==> src/rtl/nrzi_line_driver.sv <==
// NRZI line driver: encodes the stuffed USB bitstream onto dp/dm, appends the
// EOP sequence (SE0 then J) and releases the pad output enable afterwards.
module nrzi_line_driver #(
  parameter int unsigned EOP_SE0_BITS = 2,
  parameter int unsigned EOP_J_BITS   = 1
) (
  input  logic clk,
  input  logic rst_n,
  input  logic s_in,
  input  logic start_nrzi,
  input  logic done,
  output logic dp,
  output logic dm,
  output logic oe,
  output logic busy,
  output logic eop_done
);

  localparam int unsigned CNT_W = 4;

  typedef enum logic [1:0] {
    IDLE    = 2'd0,
    ACTIVE  = 2'd1,
    EOP_SE0 = 2'd2,
    EOP_J   = 2'd3
  } state_t;

  state_t             state_q, state_d;
  logic               level_q, level_d;
  logic [CNT_W-1:0]   cnt_q, cnt_d;
  logic               dp_q, dp_d;
  logic               dm_q, dm_d;
  logic               oe_q, oe_d;
  logic               eop_done_q, eop_done_d;

  // State, line level, EOP counter and registered pad outputs
  always_ff @(posedge clk or negedge rst_n) begin
    if (!rst_n) begin
      state_q    <= IDLE;
      level_q    <= 1'b1;
      cnt_q      <= '0;
      dp_q       <= 1'b1;
      dm_q       <= 1'b0;
      oe_q       <= 1'b0;
      eop_done_q <= 1'b0;
    end else begin
      state_q    <= state_d;
      level_q    <= level_d;
      cnt_q      <= cnt_d;
      dp_q       <= dp_d;
      dm_q       <= dm_d;
      oe_q       <= oe_d;
      eop_done_q <= eop_done_d;
    end
  end

  // Next-state, NRZI encoding and the line state to present next cycle
  always_comb begin
    state_d    = state_q;
    level_d    = level_q;
    cnt_d      = cnt_q;
    dp_d       = 1'b1;
    dm_d       = 1'b0;
    oe_d       = 1'b0;
    eop_done_d = 1'b0;

    unique case (state_q)
      IDLE: begin
        // start wins over a coincident done; done alone is ignored here
        if (start_nrzi) begin
          state_d = ACTIVE;
          level_d = 1'b1;
          oe_d    = 1'b1;
        end
      end

      ACTIVE: begin
        oe_d = 1'b1;
        if (done) begin
          // s_in carries no data on the done cycle
          state_d = EOP_SE0;
          cnt_d   = CNT_W'(EOP_SE0_BITS - 1);
          dp_d    = 1'b0;
          dm_d    = 1'b0;
        end else begin
          // A 0 toggles the line, a 1 holds it
          level_d = s_in ? level_q : ~level_q;
          dp_d    = level_d;
          dm_d    = ~level_d;
        end
      end

      EOP_SE0: begin
        oe_d = 1'b1;
        if (cnt_q == '0) begin
          state_d = EOP_J;
          cnt_d   = CNT_W'(EOP_J_BITS - 1);
        end else begin
          cnt_d = cnt_q - CNT_W'(1);
          dp_d  = 1'b0;
          dm_d  = 1'b0;
        end
      end

      EOP_J: begin
        if (cnt_q == '0) begin
          // Release the bus and flag completion in the first IDLE cycle
          state_d    = IDLE;
          eop_done_d = 1'b1;
        end else begin
          cnt_d = cnt_q - CNT_W'(1);
          oe_d  = 1'b1;
        end
      end

      default: state_d = IDLE;
    endcase
  end

  assign dp       = dp_q;
  assign dm       = dm_q;
  assign oe       = oe_q;
  assign eop_done = eop_done_q;
  assign busy     = (state_q != IDLE);

endmodule

==> config.mk <==
export PLATFORM = ihp-sg13g2
export DESIGN_NAME = nrzi_line_driver
export DESIGN_NICKNAME = d
export VERILOG_FILES = /design/src/rtl/nrzi_line_driver.sv
export SDC_FILE = /design/constraint.sdc
export NUM_CORES = 1
export LEC_CHECK = 0
export BUFFER_PORTS_ARGS = -buffer_cell sg13g2_buf_2
export CAP_MARGIN = 10
export CORE_AREA = 18 18 81 84
export CTS_CLUSTER_DIAMETER = 120
export DETAILED_ROUTE_END_ITERATION = 16
export DIE_AREA = 0 0 99 102
export SLEW_MARGIN = 20
export SYNTH_ARGS = -nofsm -noshare
export SYNTH_HDL_FRONTEND = slang
export SYNTH_SLANG_ARGS = --single-unit
==> constraint.sdc <==
create_clock -name clk -period 1 [get_ports clk]
set_input_delay 0.2 -clock clk [delete_from_list [all_inputs] [get_ports clk]]
set_output_delay 0.2 -clock clk [all_outputs]
set_load 0.02 [all_outputs]
======== Word-level counts from Yosys, hierarchy flattened ========
Index checks and enable logic that the tools add are counted.
storage, ports and cells
  input bits .............................. 5
  output and inout port bits .............. 5
  register bits ........................... 11
  word-level logic and storage cells ...... 50
cells by class
  multiplexer cells ....................... 22
  $add $sub $neg .......................... 1
  reduce and logical (&&, ||, !) cells .... 9
  bitwise operators ....................... 2
  eq/ne operators ......................... 9
operators by type and width
  operator                                             count
  2-to-1 mux 4 bit                                     3
  != test 2 bit, second input constant                 6
  one-hot mux 4 bit (3 select lines)                   1
  2-to-1 mux 1 bit                                     10
  2-to-1 mux 2 bit                                     4
  one-hot mux 2 bit (4 select lines)                   1
  AND reduction 3 bit                                  2
  equality test 2 bit, second input constant           2
  zero test 4 bit                                      1
  one-hot mux 1 bit (2 select lines)                   2
  AND reduction 4 bit                                  1
  nonzero test 2 bit                                   2
  subtractor 4 x 1 -> 4 bit, second input constant     1
  one-hot mux 1 bit (3 select lines)                   1
  nonzero test 3 bit                                   1
  equality test 2 x 1 -> 1 bit, second input constant  1
  zero test 2 bit                                      1
  inverter 1 bit                                       2
  OR reduction 2 bit                                   1

======== Logic depth before layout (Yosys ltp) ========
Gate-level depths: netlist (run 1).
  word-level depth ........................ 5
  gate-level depth with buffers ........... 4
  gate-level depth less buffers ........... 3

======== Worst setup path before layout (run 1) ========
Ideal clock, no wire load.
  kind .................................... flip-flop to flip-flop
  start point ............................. reg state_q[1]
  end point ............................... reg state_q[0]
  path slack .............................. 0.237 ns
  path buffers ............................ 1
  arrival time ............................ 0.641 ns
  library setup time ...................... 0.122 ns
  stages on the path, launching flop included .. 4
  data required time ...................... 0.878 ns
  period minus slack after synthesis ...... 0.763 ns
  cell sequence ........................... dfrbpq_1 -> buf_1 -> mux2_2 -> mux2_1
between the ends
  word-level cells in the longest chain between the ends .. 3
  elaborated cells on any way between the ends .. 10
  those cells by class .................... eq/ne: 7; mux: 1; reduce/logical: 2
RTL lines
  item                                               line  text
  from (decl)                                        28    state_t state_q, state_d;
  from (signal assigned)                             47    state_q <= state_d;
  equality test 2 bit, or another cell as far along  67    unique case (state_q)
  != test 2 bit (no line)                            --
  AND reduction 4 bit (no line)                      --
Several ways; a longest one is shown, not always the timed one.
A chain may end at the register's enable or synchronous reset.

======== Worst setup path after layout (run 1) ========
  start point ............................. reg state_q[1]
  end point ............................... out busy
between the ends
  word-level cells in the longest chain between the ends .. 1
RTL lines
  item                line  text
  nonzero test 2 bit  124   assign busy = (state_q != IDLE);
  to (decl)           15    output logic busy,
Every way passes these cells.

==> results.txt, run 1 <==
- Critical path arrival: 730 ps
- After clock tree synthesis, the clock-pin slew on the worst setup and hold paths is 60 ps.
- In this run the clock root is driven by a sg13g2_buf_2.
- Transition time of the tightest slew-check pin: 261 ps
* Vias in the first global route: 419
- Clock tree skew after final layout: 3.30 ps
- Global routing consumed, over all layers together, 1.99% of the routing resources.
* Starting DRT DRC Count: 20
- Final Setup Violations: 0
* Category of the worst setup path capture point: primary output
- 1st-pass router iterations: 4
- Dividing total power by cell area gives a power density of 1420 nW/µm².
- RSZ-0062 raised after global routing: no
- Row cnt: 17
- CP max FO: 5
* CTS tree: done
* Cell-by-cell listing of the critical path: buf_1, or2_1, buf_2
- The core region is 4010 µm².
- Static Leakage: 185 nW
- Total Negative Setup Slacks: 0 ps
- Maximum operating frequency: 1070 MHz
* Final HPWL DP: 1.08 mm
- STA classifies the critical path startpoint as a flip-flop.
* Post-Synthesis Cells: 55
- Cells fill 27.6% of the core in the end.
- In the final layout, the share of cells above drive strength 1 is 27.1%.
- Summing every instance area after synthesis gives 982 µm².
* Sum of buffers and inverters on the critical path: 2
- The count of nets left with antenna violations once routing finished came out at 0.
* Number of antenna violations at the first check in global routing: 0
- Height of the die: 102 µm
- The die covers 10100 µm².
* Number of max-fanout violations in the final report: 0
- Setup slack of the critical path after layout: 68.5 ps
- Worst slack at placement: 136 ps
- For the worst-skew pair, the clock arrives at the later sink with an insertion delay of 160 ps.
- Measured against its own limit, the worst slew margin works out to 89.6%.
- Worst hold-check path type: primary input to flip-flop
- Deepest level of the CTS H-tree: 1
- Number of max-slew violations in the final report: 0
* Mean routed wirelength per cell: 19.5 µm
- 0 antenna diodes ended up in the layout.
- Clock sink count: 11
- Dividing the detail-routed via count by the number of cells gives 5.77.
- Remaining global-route overflow: 0
* Initial cell density of the core: 24.5%
* Hold violation total from the final report: 0
* Worst reg-to-reg setup slack: 100 ps
* Slowest stage delay, CP: 230 ps
- Counting I/O delays and the setup requirement, the final critical path takes 931 ps.
- From synthesis to final layout, the design area changed by 12.8%.
* Average size of a mapped cell: 17.8 µm²
- Hold bufs inserted after CTS: 0
- Buffers placed on the I/O ports in this run total 9.
- The cell family contributing the most delay on the critical path is buffers and inverters.
- Once the clock tree was built, the resizer swapped 0 gates to a different size.
* Die W: 99 µm
- Maximum buffer depth of the clock tree: 2
- For this run, design rule violations remaining after detail routing come to 0.
* Number of fill cells: 276
- Across the placement rows, the number of tap cells is 0.
- Sequential elements use 54.9% of the synthesized area.
* Num CTS Buffers: 3
* Part of the cycle the worst path needs: 93.1%
* Wire length of the first global-routing pass: 2.25 mm
* Type of the setup path with the least slack: flip-flop to primary output
* Final GP Congestion: 0.436
* Maximum vdd drop: 4.98 mV
- At the worst endpoint, the required time is 800 ps.
- The tool flagged a number of max-cap violations equal to 0.
* Top-level port count: 10
- Entering global routing, the biggest net connects 8 pins.
- Count of yosys warnings during synthesis: 1
* Number of unique standard cell types used by synthesis: 24
* Total via count in the routed design: 404
- After synthesis the netlist holds a flip-flop and latch count of 11.
- For this block, the routed nets add up to 1.37 mm of wire.
- Post-CTS setup buffer count: 0
* Nets: 76
- On the critical path, the stage with the largest delay is an instance of sg13g2_dfrbpq_1.
* Nets in the synthesized netlist: 60
* Outcome: completed
-- power by group --
group	internal (W)	switching [W]
registers	0.000811	0.0000869
clock network	0.0000629	0.0000863
logic	0.000263	0.000257
total	0.00114	0.000431
-- cell families after synthesis --
kind of cell    Yosys count  synth area share, %
compound gates           13                 12.9
xor+xnor                  1                 1.48
buf+inv                   7                 4.99
flops                    11                 54.9
mux                       2                 3.88
simple gates             21                 21.8
-- state kept, by name, summed over array words and instances, names as in the netlist --
name,cells
cnt_q,4
dm,1
dp,1
eop_done,1
level_q,1
oe,1
state_q,2
-- cell usage in the layout (no fill, tap or decap), types with 2 or more instances in the layout --
cell,instances
sg13g2_nand2_1,2
sg13g2_nand3_1,2
sg13g2_nand2b_1,2
sg13g2_a21o_1,2
sg13g2_and2_1,2
sg13g2_buf_2,13
sg13g2_nor2b_1,2
sg13g2_a21oi_1,6
sg13g2_nor2_1,3
sg13g2_o21ai_1,4
sg13g2_nor3_1,2
sg13g2_dfrbpq_1,10
sg13g2_inv_1,6
sg13g2_buf_1,3
-- Yosys cell counts (all sizes together) --
master	instances	share of area (%)
and2	2	1.8
nand2	2	1.5
or3	1	1.5
nor4	1	2.2
dfrbpq	11	55
xnor2	1	1.5
or2	2	2.0
or4	2	3.1
inv	5	2.8
mux2	2	3.9
o21ai	4	3.7
nor2b	2	1.8
nand2b	2	1.8
nor3	2	1.8
a21o	2	2.6
nand3	2	1.8
nor2	3	2.2
buf	2	2.2
a21oi	6	5.5
a22oi	1	1.1
-- path summary, 6_finish.rpt --
kind | startpoint | end | depth (start not counted)
max reg2reg | cnt_q[0] | state_q[0] | 3
max in group asynchronous | rst_n | dm | 2
max | state_q[1] | busy | 3
min in group asynchronous | rst_n | cnt_q[0] | 1
min reg2reg | cnt_q[3] | cnt_q[3] | 2
min | done | dm | 2
-- per-stage QoR --
| stage | power, W | hold WS [ps] | cell area (µm²) | instances |
|---|---|---|---|---|
| 2_1_floorplan | 0.00129 | 256 | 982 | 55 |
| 3_3_place_gp | 0.00142 | 291 | 1070 | 66 |
| 3_5_place_dp | 0.00142 | 298 | 1070 | 66 |
| 4_1_cts | 0.00157 | 191 | 1100 | 70 |
| 5_1_grt | 0.00167 | 182 | 1110 | 70 |
| 6_report | 0.00157 | 200 | 1110 | 70 |
-- layout make-up --
cell class                      count  area (µm²)  share of cell area [%]
Clock inverter                      1        5.44                   0.492
Timing Repair Buffer               13         112                    10.2
Sequential cell                    11         541                    48.9
Inverter                            5        27.2                    2.46
Multi-Input combinational cell     37         394                    35.6
Clock buffer                        3        27.2                    2.46
-- metal layers --
metal   vias to the layer above  global-route usage, %  routed length [µm]
Metal2                      174                   4.94                 819
Metal5                        -                      0                   0
Metal1                      226                      -                   -
Metal3                        4                   3.20                 536
Metal4                        0                      0                  13
No activity file was read; power rests on OpenSTA's default activity.
==> inputs of run 2 (changes only) <==
--- a/config.mk
+++ b/config.mk
@@ -11,7 +11,6 @@
 export CTS_CLUSTER_DIAMETER = 120
 export DETAILED_ROUTE_END_ITERATION = 16
 export DIE_AREA = 0 0 99 102
-export SLEW_MARGIN = 20
 export SYNTH_ARGS = -nofsm -noshare
 export SYNTH_HDL_FRONTEND = slang
 export SYNTH_SLANG_ARGS = --single-unit
==> constraint.sdc (replaced) <==
create_clock -name clk -period 1 [get_ports clk]
set_input_delay 0.05 -clock clk [delete_from_list [all_inputs] [get_ports clk]]
set_output_delay 0.05 -clock clk [all_outputs]
set_load 0.02 [all_outputs]
==> run 2 against run 1 <==
Via count up 2.2%. Die area unchanged. Sequential power hardly changed. Clock-buffer cell count did not move.
==> results.txt, run 2 (same netlist as run 1, synthesis figures left out) <==
- Maximum buffer depth of the clock tree: 2 (unchanged)
- Cell with the biggest individual delay on the critical path: sg13g2_nor4_2 (was sg13g2_dfrbpq_1)
- Final Setup Violations: 0 (unchanged)
* CP max FO: 7 (was 5)
* Part of the cycle the worst path needs: 87.7% (was 93.1%)
- Post-route core utilization: 27.5% (was 27.6%)
- Sequential fraction of design power: 57.1% (was 57.3%)
* Fraction of power spent switching nets: 27.8% (was 27.5%)
* Worst-skew pair later-pin latency: 160 ps (about the same)
- CTS tree: done (unchanged)
- Worst reg-to-reg setup slack: 120 ps (was 100 ps)
- The number of max-fanout violations in the final report is 0 (unchanged).
- The data arrival time of the critical path is 930 ps (was 730 ps).
- Slowest stage delay, CP: 260 ps (was 230 ps)
- Worst hold-check path type: primary input to flip-flop (unchanged)
- Clock tree skew after final layout: 1.21 ps (was 3.30 ps)
- Category of the worst setup path capture point: flip-flop (was primary output)
- Number of flip-flops in the largest register: 4 (unchanged)
- The remaining global-route overflow is 0 (unchanged).
* Die W: 99 µm (unchanged)
* Die Outline Area: 10100 µm² (unchanged)
- The critical path class is flip-flop to flip-flop (was flip-flop to primary output).
- Leading cell types in the layout, fill and taps excluded: sg13g2_buf_2 (12), sg13g2_dfrbpq_1 (11), sg13g2_inv_1 (6), sg13g2_a21oi_1 (6) (was sg13g2_buf_2 (13), sg13g2_dfrbpq_1 (10), sg13g2_inv_1 (6), sg13g2_a21oi_1 (6), sg13g2_o21ai_1 (4)).
* Static Leakage: 187 nW (was 185 nW)
* Kind of cell with the highest combined delay on the critical path: simple AND/OR/NAND/NOR gates (was buffers and inverters)
- Regs by FF count: cnt_q: 4 flops, state_q: 2 flops (unchanged).
- Post-CTS sizing: 0 (unchanged)
- Outcome: completed (unchanged)
- The final antenna diode count was 0 (unchanged).
* Relative max-transition margin: 89.5% (was 89.6%)
* Top-level port count: 10 (unchanged)
* Remaining number of nets flagged by the antenna check after routing: 0 (unchanged)
- Number of max-slew violations in the final report: 0 (unchanged)
* Endpoint with the worst hold slack: dm (unchanged)
- The depth of the most critical reg-to-reg path is 3 (unchanged).
- Core box area: 4010 µm² (unchanged)
- The internal power is 0.00113 W (was 0.00114 W).
* Maximum operating frequency: 1140 MHz (was 1070 MHz)
* Tap cell instance count: 0 (unchanged)
- Hold path depth: 2 (unchanged)
* Worst flop-to-flop path endpoint: state_q[0] (unchanged)
- The share of layout cells above drive strength 1 was 24.3% (was 27.1%).
- Mean routed wirelength per cell: 20.2 µm (was 19.5 µm)
- The placed wire-length estimate after detailed placement is 1.10 mm (was 1.08 mm).
- The power density of the placed cells came to 1420 nW/µm² (about the same).
* Average via count per standard cell: 5.90 (was 5.77)
- Psw: 0.000436 W (was 0.000431 W)
* Part of the power in the clock network: 9.8% (was 9.5%)
- Initial cell density of the core: 24.5% (unchanged)
- The routability-driven placement congestion ratio is 0.436 (unchanged).
* Launching point of the worst reg2reg path: cnt_q[0] (unchanged)
- The total DRC errors in the routed layout came to 0 (unchanged).
* Critical path launch point type: flip-flop (unchanged)
* Most common library cell in the layout ignoring fill and taps: sg13g2_buf_2 (unchanged)
- The via total after detailed routing is 413 (was 404).
* DRT Wirelength: 1.41 mm (was 1.37 mm)
- Total track usage: 2.03% (was 1.99%)
- Sum of buffers and inverters on the critical path: 0 (was 2)
- The relative contribution of combinational cells to total power was 33.1% (was 33.2%).
* Required time of the critical path: 1050 ps (was 800 ps)
- Starting DRT DRC Count: 23 (was 20)
* Hold bufs inserted after CTS: 0 (unchanged)
- The clock root buffer master is sg13g2_buf_2 (unchanged).
* Row cnt: 17 (unchanged)
* Port bufs: 9 (unchanged)
- Area Overhead vs Synth: 12.4% (was 12.8%)
* Maximum vdd drop: 2.54 mV (was 4.98 mV)
- The final hold violation count was 0 (unchanged).
* RSZ-0062 raised after global routing: no (unchanged)
- The register with the highest flop count is cnt_q (unchanged).
- The clock-pin slew on the worst setup and hold paths is 60 ps (about the same).
- The slew at the pin with the worst max-slew slack was 263 ps (was 261 ps).
* 1st-pass router iterations: 4 (unchanged)
- The initial antenna violation count is 0 (unchanged).
* Worst hold start: done (unchanged)
- The count of clock tree sinks came to 11 (unchanged).
* Cell-by-cell listing of the critical path: nor4_2, mux2_2, mux2_1 (was buf_1, or2_1, buf_2)
- Total Negative Setup Slacks: 0 ps (unchanged)
* Max-cap violations: 0 (unchanged)
- Post-route minimum period: 877 ps (was 931 ps)
* Vias in the first global route: 424 (was 419)
* Nets: 76 (unchanged)
- The global-route wire length before repair is 2.22 mm (was 2.25 mm).
- First element of the critical path: cnt_q[0] (was state_q[1])
- Post-CTS setup buffer count: 0 (unchanged)
- The number of buffers created by CTS came to 3 (unchanged).
- Height of the die: 102 µm (unchanged)
- Maximum number of pins on one net before global-route repair: 8 (unchanged)
- Deepest level of the CTS H-tree: 1 (unchanged)
==> run 2: changes by cell type in the layout (fill, tap and decap cells not counted) <==
| cell | delta |
|---|---|
| sg13g2_buf_2 | -1 |
| sg13g2_buf_1 | +1 |
| sg13g2_dfrbpq_2 | -1 |
| sg13g2_dfrbpq_1 | +1 |
==> run 2: metal layers <==
metal	GRT usage, %	wire length, µm
Metal2	5.55	832
Metal5	0	0
Metal3	2.86	546
Metal4	0	34
==> run 2: how the worst max path moves through the flow <==
stage | end | slack (ps) | depth (start not counted)
finish | state_q[0] | 120 | 3
global route | state_q[0] | 80 | 3
CTS | state_q[0] | 140 | 3
detailed placement | state_q[0] | 160 | 3
global placement | state_q[0] | 200 | 3
floorplan | state_q[0] | 240 | 3
==> run 2: worst reg2reg max path: stages, from the launching register on <==
cell and delay [ps]:
sg13g2_dfrbpq_1 240, sg13g2_nor4_2 260, sg13g2_mux2_2 170, sg13g2_mux2_1 90
==> run 2: final cells by class <==
type | count | area [µm²]
clock buffers | 3 | 27.2
flip-flops and latches | 11 | 539
multi-input cells | 37 | 394
repair buffers | 13 | 111
clock inverters | 1 | 5.44
fillers | 268 | 2910
inverters | 5 | 27.2
==> run 2: through the flow <==
| stage | cells | hold WS [ps] | area, µm² | setup WS (ps) | power [W] |
|---|---|---|---|---|---|
| 4_1_cts | 70 | 34.5 | 1100 | 135 | 0.00158 |
| 3_5_place_dp | 66 | 215 | 1070 | 156 | 0.00142 |
| 3_3_place_gp | 66 | 215 | 1070 | 205 | 0.00141 |
| 5_1_grt | 70 | 30.4 | 1100 | 82.4 | 0.00166 |
| 2_1_floorplan | 55 | 106 | 982 | 237 | 0.00129 |
| 6_report | 70 | 39.6 | 1100 | 123 | 0.00157 |
==> run 2: power by group through the flow <==
stage / sequential (W) / clock (W) / combinational, W
2_1_floorplan: 0.000893 / 0 / 0.000399
3_3_place_gp: 0.000901 / 0 / 0.000513
3_5_place_dp: 0.000907 / 0 / 0.000517
4_1_cts: 0.000894 / 0.000161 / 0.000521
5_1_grt: 0.000910 / 0.000177 / 0.000573
6_report: 0.000895 / 0.000154 / 0.000519
==> inputs of run 3 (changes only) <==
--- a/config.mk
+++ b/config.mk
@@ -11,6 +11,7 @@
 export CTS_CLUSTER_DIAMETER = 120
 export DETAILED_ROUTE_END_ITERATION = 16
 export DIE_AREA = 0 0 99 102
+export RECOVER_POWER = 25
 export SYNTH_ARGS = -nofsm -noshare
 export SYNTH_HDL_FRONTEND = slang
 export SYNTH_SLANG_ARGS = --single-unit
==> run 3 against run 2 <==
Sequential share of layout area increased by 0.081 points. Via count up 0.24%. Worst setup slack barely moved. Design area decreased by 0.16%. Power barely moved. Clock skew hardly changed. Flip-flop and latch count unchanged. Register-to-register slack is essentially flat. Global-route usage is the same. Combinational power about the same. Fmax is essentially flat.
==> results.txt, run 3 (same netlist as run 1, synthesis figures left out) <==
- The final hold violation count is 0 (unchanged).
* RSZ-0062 raised after global routing: no (unchanged)
- The power spent charging and discharging nets was 0.000437 W (was 0.000436 W).
- Post-route core utilization: 27.5% (about the same)
- Static Leakage: 187 nW (about the same)
- Part of the cycle the worst path needs: 87.7% (about the same)
- The post-route worst hold slack was 39.6 ps (about the same).
- 1st-pass router iterations: 4 (unchanged)
* Maximum buffer depth of the clock tree: 2 (unchanged)
- Tap cell instance count: 0 (unchanged)
- Post-route minimum period: 877 ps (about the same)
* Num CTS Buffers: 3 (unchanged)
- The worst-skew pair later-pin latency is 160 ps (about the same).
- The endpoint of the worst register-to-register path is state_q[0] (unchanged).
* Number of max-slew violations in the final report: 0 (unchanged)
- Worst reg-to-reg setup slack: 120 ps (about the same)
- Core box area: 4010 µm² (unchanged)
- The total placed cells including tap cells was 66 (unchanged).
* Remaining number of nets flagged by the antenna check after routing: 0 (unchanged)
- Total power per unit cell area: 1420 nW/µm² (about the same)
* Critical path arrival: 930 ps (about the same)
- Proportion of layout cells with a drive suffix above 1: 22.9% (was 24.3%)
- The die height is 102 µm (unchanged).
* Hold bufs inserted after CTS: 0 (unchanged)
* Starting DRT DRC Count: 23 (unchanged)
- The final setup violation count came to 0 (unchanged).
- The largest fanout on the critical path is 7 (unchanged).
- Port bufs: 9 (unchanged)
- The switching part of the total power came to 27.9% (was 27.8%).
- The launching element of the worst setup path was cnt_q[0] (unchanged).
- Transition time of the tightest slew-check pin: 263 ps (unchanged)
- Number of diodes added for antenna fixing: 0 (unchanged)
* Remaining global-route overflow: 0 (unchanged)
* CTS tree: done (unchanged)
* Die W: 99 µm (unchanged)
- The setup TNS after final layout is 0 ps (unchanged).
* Maximum operating frequency: 1140 MHz (about the same)
- Type of the setup path with the least slack: flip-flop to flip-flop (unchanged)
- Regs by FF count: cnt_q: 4 flops, state_q: 2 flops (unchanged)
* Sequential fraction of design power: 57.1% (about the same)
* Nets: 76 (unchanged)
- Post-CTS setup buffer count: 0 (unchanged)
* Reg clk slew, reported paths: 60 ps (about the same)
- Deepest level of the CTS H-tree: 1 (unchanged)
- The depth of the most critical reg-to-reg path was 3 (unchanged).
- The number of max-fanout violations in the final report came to 0 (unchanged).
- The via count of the first global-routing pass came to 424 (unchanged).
- Initial cell density of the core: 24.5% (unchanged)
- # DRC: 0 (unchanged)
- The count of maximum capacitance violations was 0 (unchanged).
- The share of total power in the clock network is 9.9% (was 9.8%).
* Final HPWL DP: 1.10 mm (unchanged)
* Top-level port count: 10 (unchanged)
- The relative slew slack was 89.5% (unchanged).
* Maximum number of pins on one net before global-route repair: 8 (unchanged)
* Area Overhead vs Synth: 12.2% (was 12.4%)
* Die Outline Area: 10100 µm² (unchanged)
- The number of vias per cell after detailed routing came to 5.91 (was 5.90).
* Final GP Congestion: 0.436 (unchanged)
* Clock sink count: 11 (unchanged)
* CTS root buf: sg13g2_buf_2 (unchanged)
- Largest Register: cnt_q (unchanged)
* Total via count in the routed design: 414 (was 413)
- Wire length of the first global-routing pass: 2.22 mm (unchanged)
- Row cnt: 17 (unchanged)
- The critical path startpoint category was a flip-flop (unchanged).
* Worst hold-check path type: primary input to flip-flop (unchanged)
- The post-route cell area was 1100 µm² (about the same).
- The relative contribution of combinational cells to total power came to 33.1% (about the same).
* Post-CTS sizing: 0 (unchanged)
* Category of the worst setup path capture point: flip-flop (unchanged)
- Required time of the critical path: 1050 ps (about the same)
* Timing endpoint of the critical path: state_q[0] (unchanged)
- Clock tree skew after final layout: 1.27 ps (was 1.21 ps)
- The total global-route track usage was 2.03% (unchanged).
- The startpoint of the most critical register-to-register path was cnt_q[0] (unchanged).
- The count of non-filler cells in the finished layout came to 70 (unchanged).
- Maximum vdd drop: 2.54 mV (about the same)
- DRT Wirelength: 1.41 mm (about the same)
- The initial antenna violation count is 0 (unchanged).
- Number of flip-flops in the largest register: 4 (unchanged)
- Outcome: completed (unchanged)
* Mean routed wirelength per cell: 20.2 µm (about the same)
- Dpl cell area: 1070 µm² (unchanged)
* Internal power: 0.00113 W (about the same)
- Leading cell types in the layout, fill and taps excluded: sg13g2_buf_2 (11), sg13g2_dfrbpq_1 (11), sg13g2_inv_1 (6), sg13g2_a21oi_1 (6), sg13g2_buf_1 (5) (was sg13g2_buf_2 (12), sg13g2_dfrbpq_1 (11), sg13g2_inv_1 (6), sg13g2_a21oi_1 (6))
run 3: cell types whose count changed in the layout (fill, tap and decap cells not counted):
cell,previous run,this run
sg13g2_buf_1,4,5
sg13g2_buf_2,12,11
run 3: area by class of cell:
class | instances | area (µm²)
sequential | 11 | 539
timing repair buffer | 13 | 109
inverter | 5 | 27.2
clock inverter | 1 | 5.44
multi-input combinational | 37 | 394
fill | 269 | 2910
clock buffer | 3 | 27.2
run 3: how the worst min path moves through the flow:
| stage | end | slack [ps] | cells after the start | start |
|---|---|---|---|---|
| after floorplan | dm | 110 | 1 | done |
| after global placement | dm | 210 | 2 | done |
| after detailed placement | dm | 210 | 2 | done |
| after CTS | dm | 30 | 2 | done |
| after global routing | dm | 30 | 2 | done |
| final | dm | 40 | 2 | done |
run 3: power groups by stage:
stage                     sequential (W)  clock (W)  combinational (W)
final                           0.000895   0.000154           0.000519
after global routing            0.000910   0.000177           0.000573
after CTS                       0.000894   0.000161           0.000521
after detailed placement        0.000907          0           0.000517
after global placement          0.000901          0           0.000513
after floorplan                 0.000893          0           0.000399
run 3: per-stage QoR:
step           total power [W]  setup WS [ps]
6_report               0.00157            123
5_1_grt                0.00166           82.4
4_1_cts                0.00158            135
3_5_place_dp           0.00142            156
3_3_place_gp           0.00141            205
2_1_floorplan          0.00129            237
run 3: critical path: stages (launching register included):
cell             delay, ps
sg13g2_dfrbpq_1        240
sg13g2_nor4_2          260
sg13g2_mux2_2          170
sg13g2_mux2_1           90
run 3: layer usage:
metal / track usage (%) / wire, µm / vias to the layer above
Metal5: 0 / 0 / -
Metal4: 0 / 34 / 0
Metal3: 2.86 / 546 / 5
Metal2: 5.55 / 833 / 183
Metal1: - / - / 226
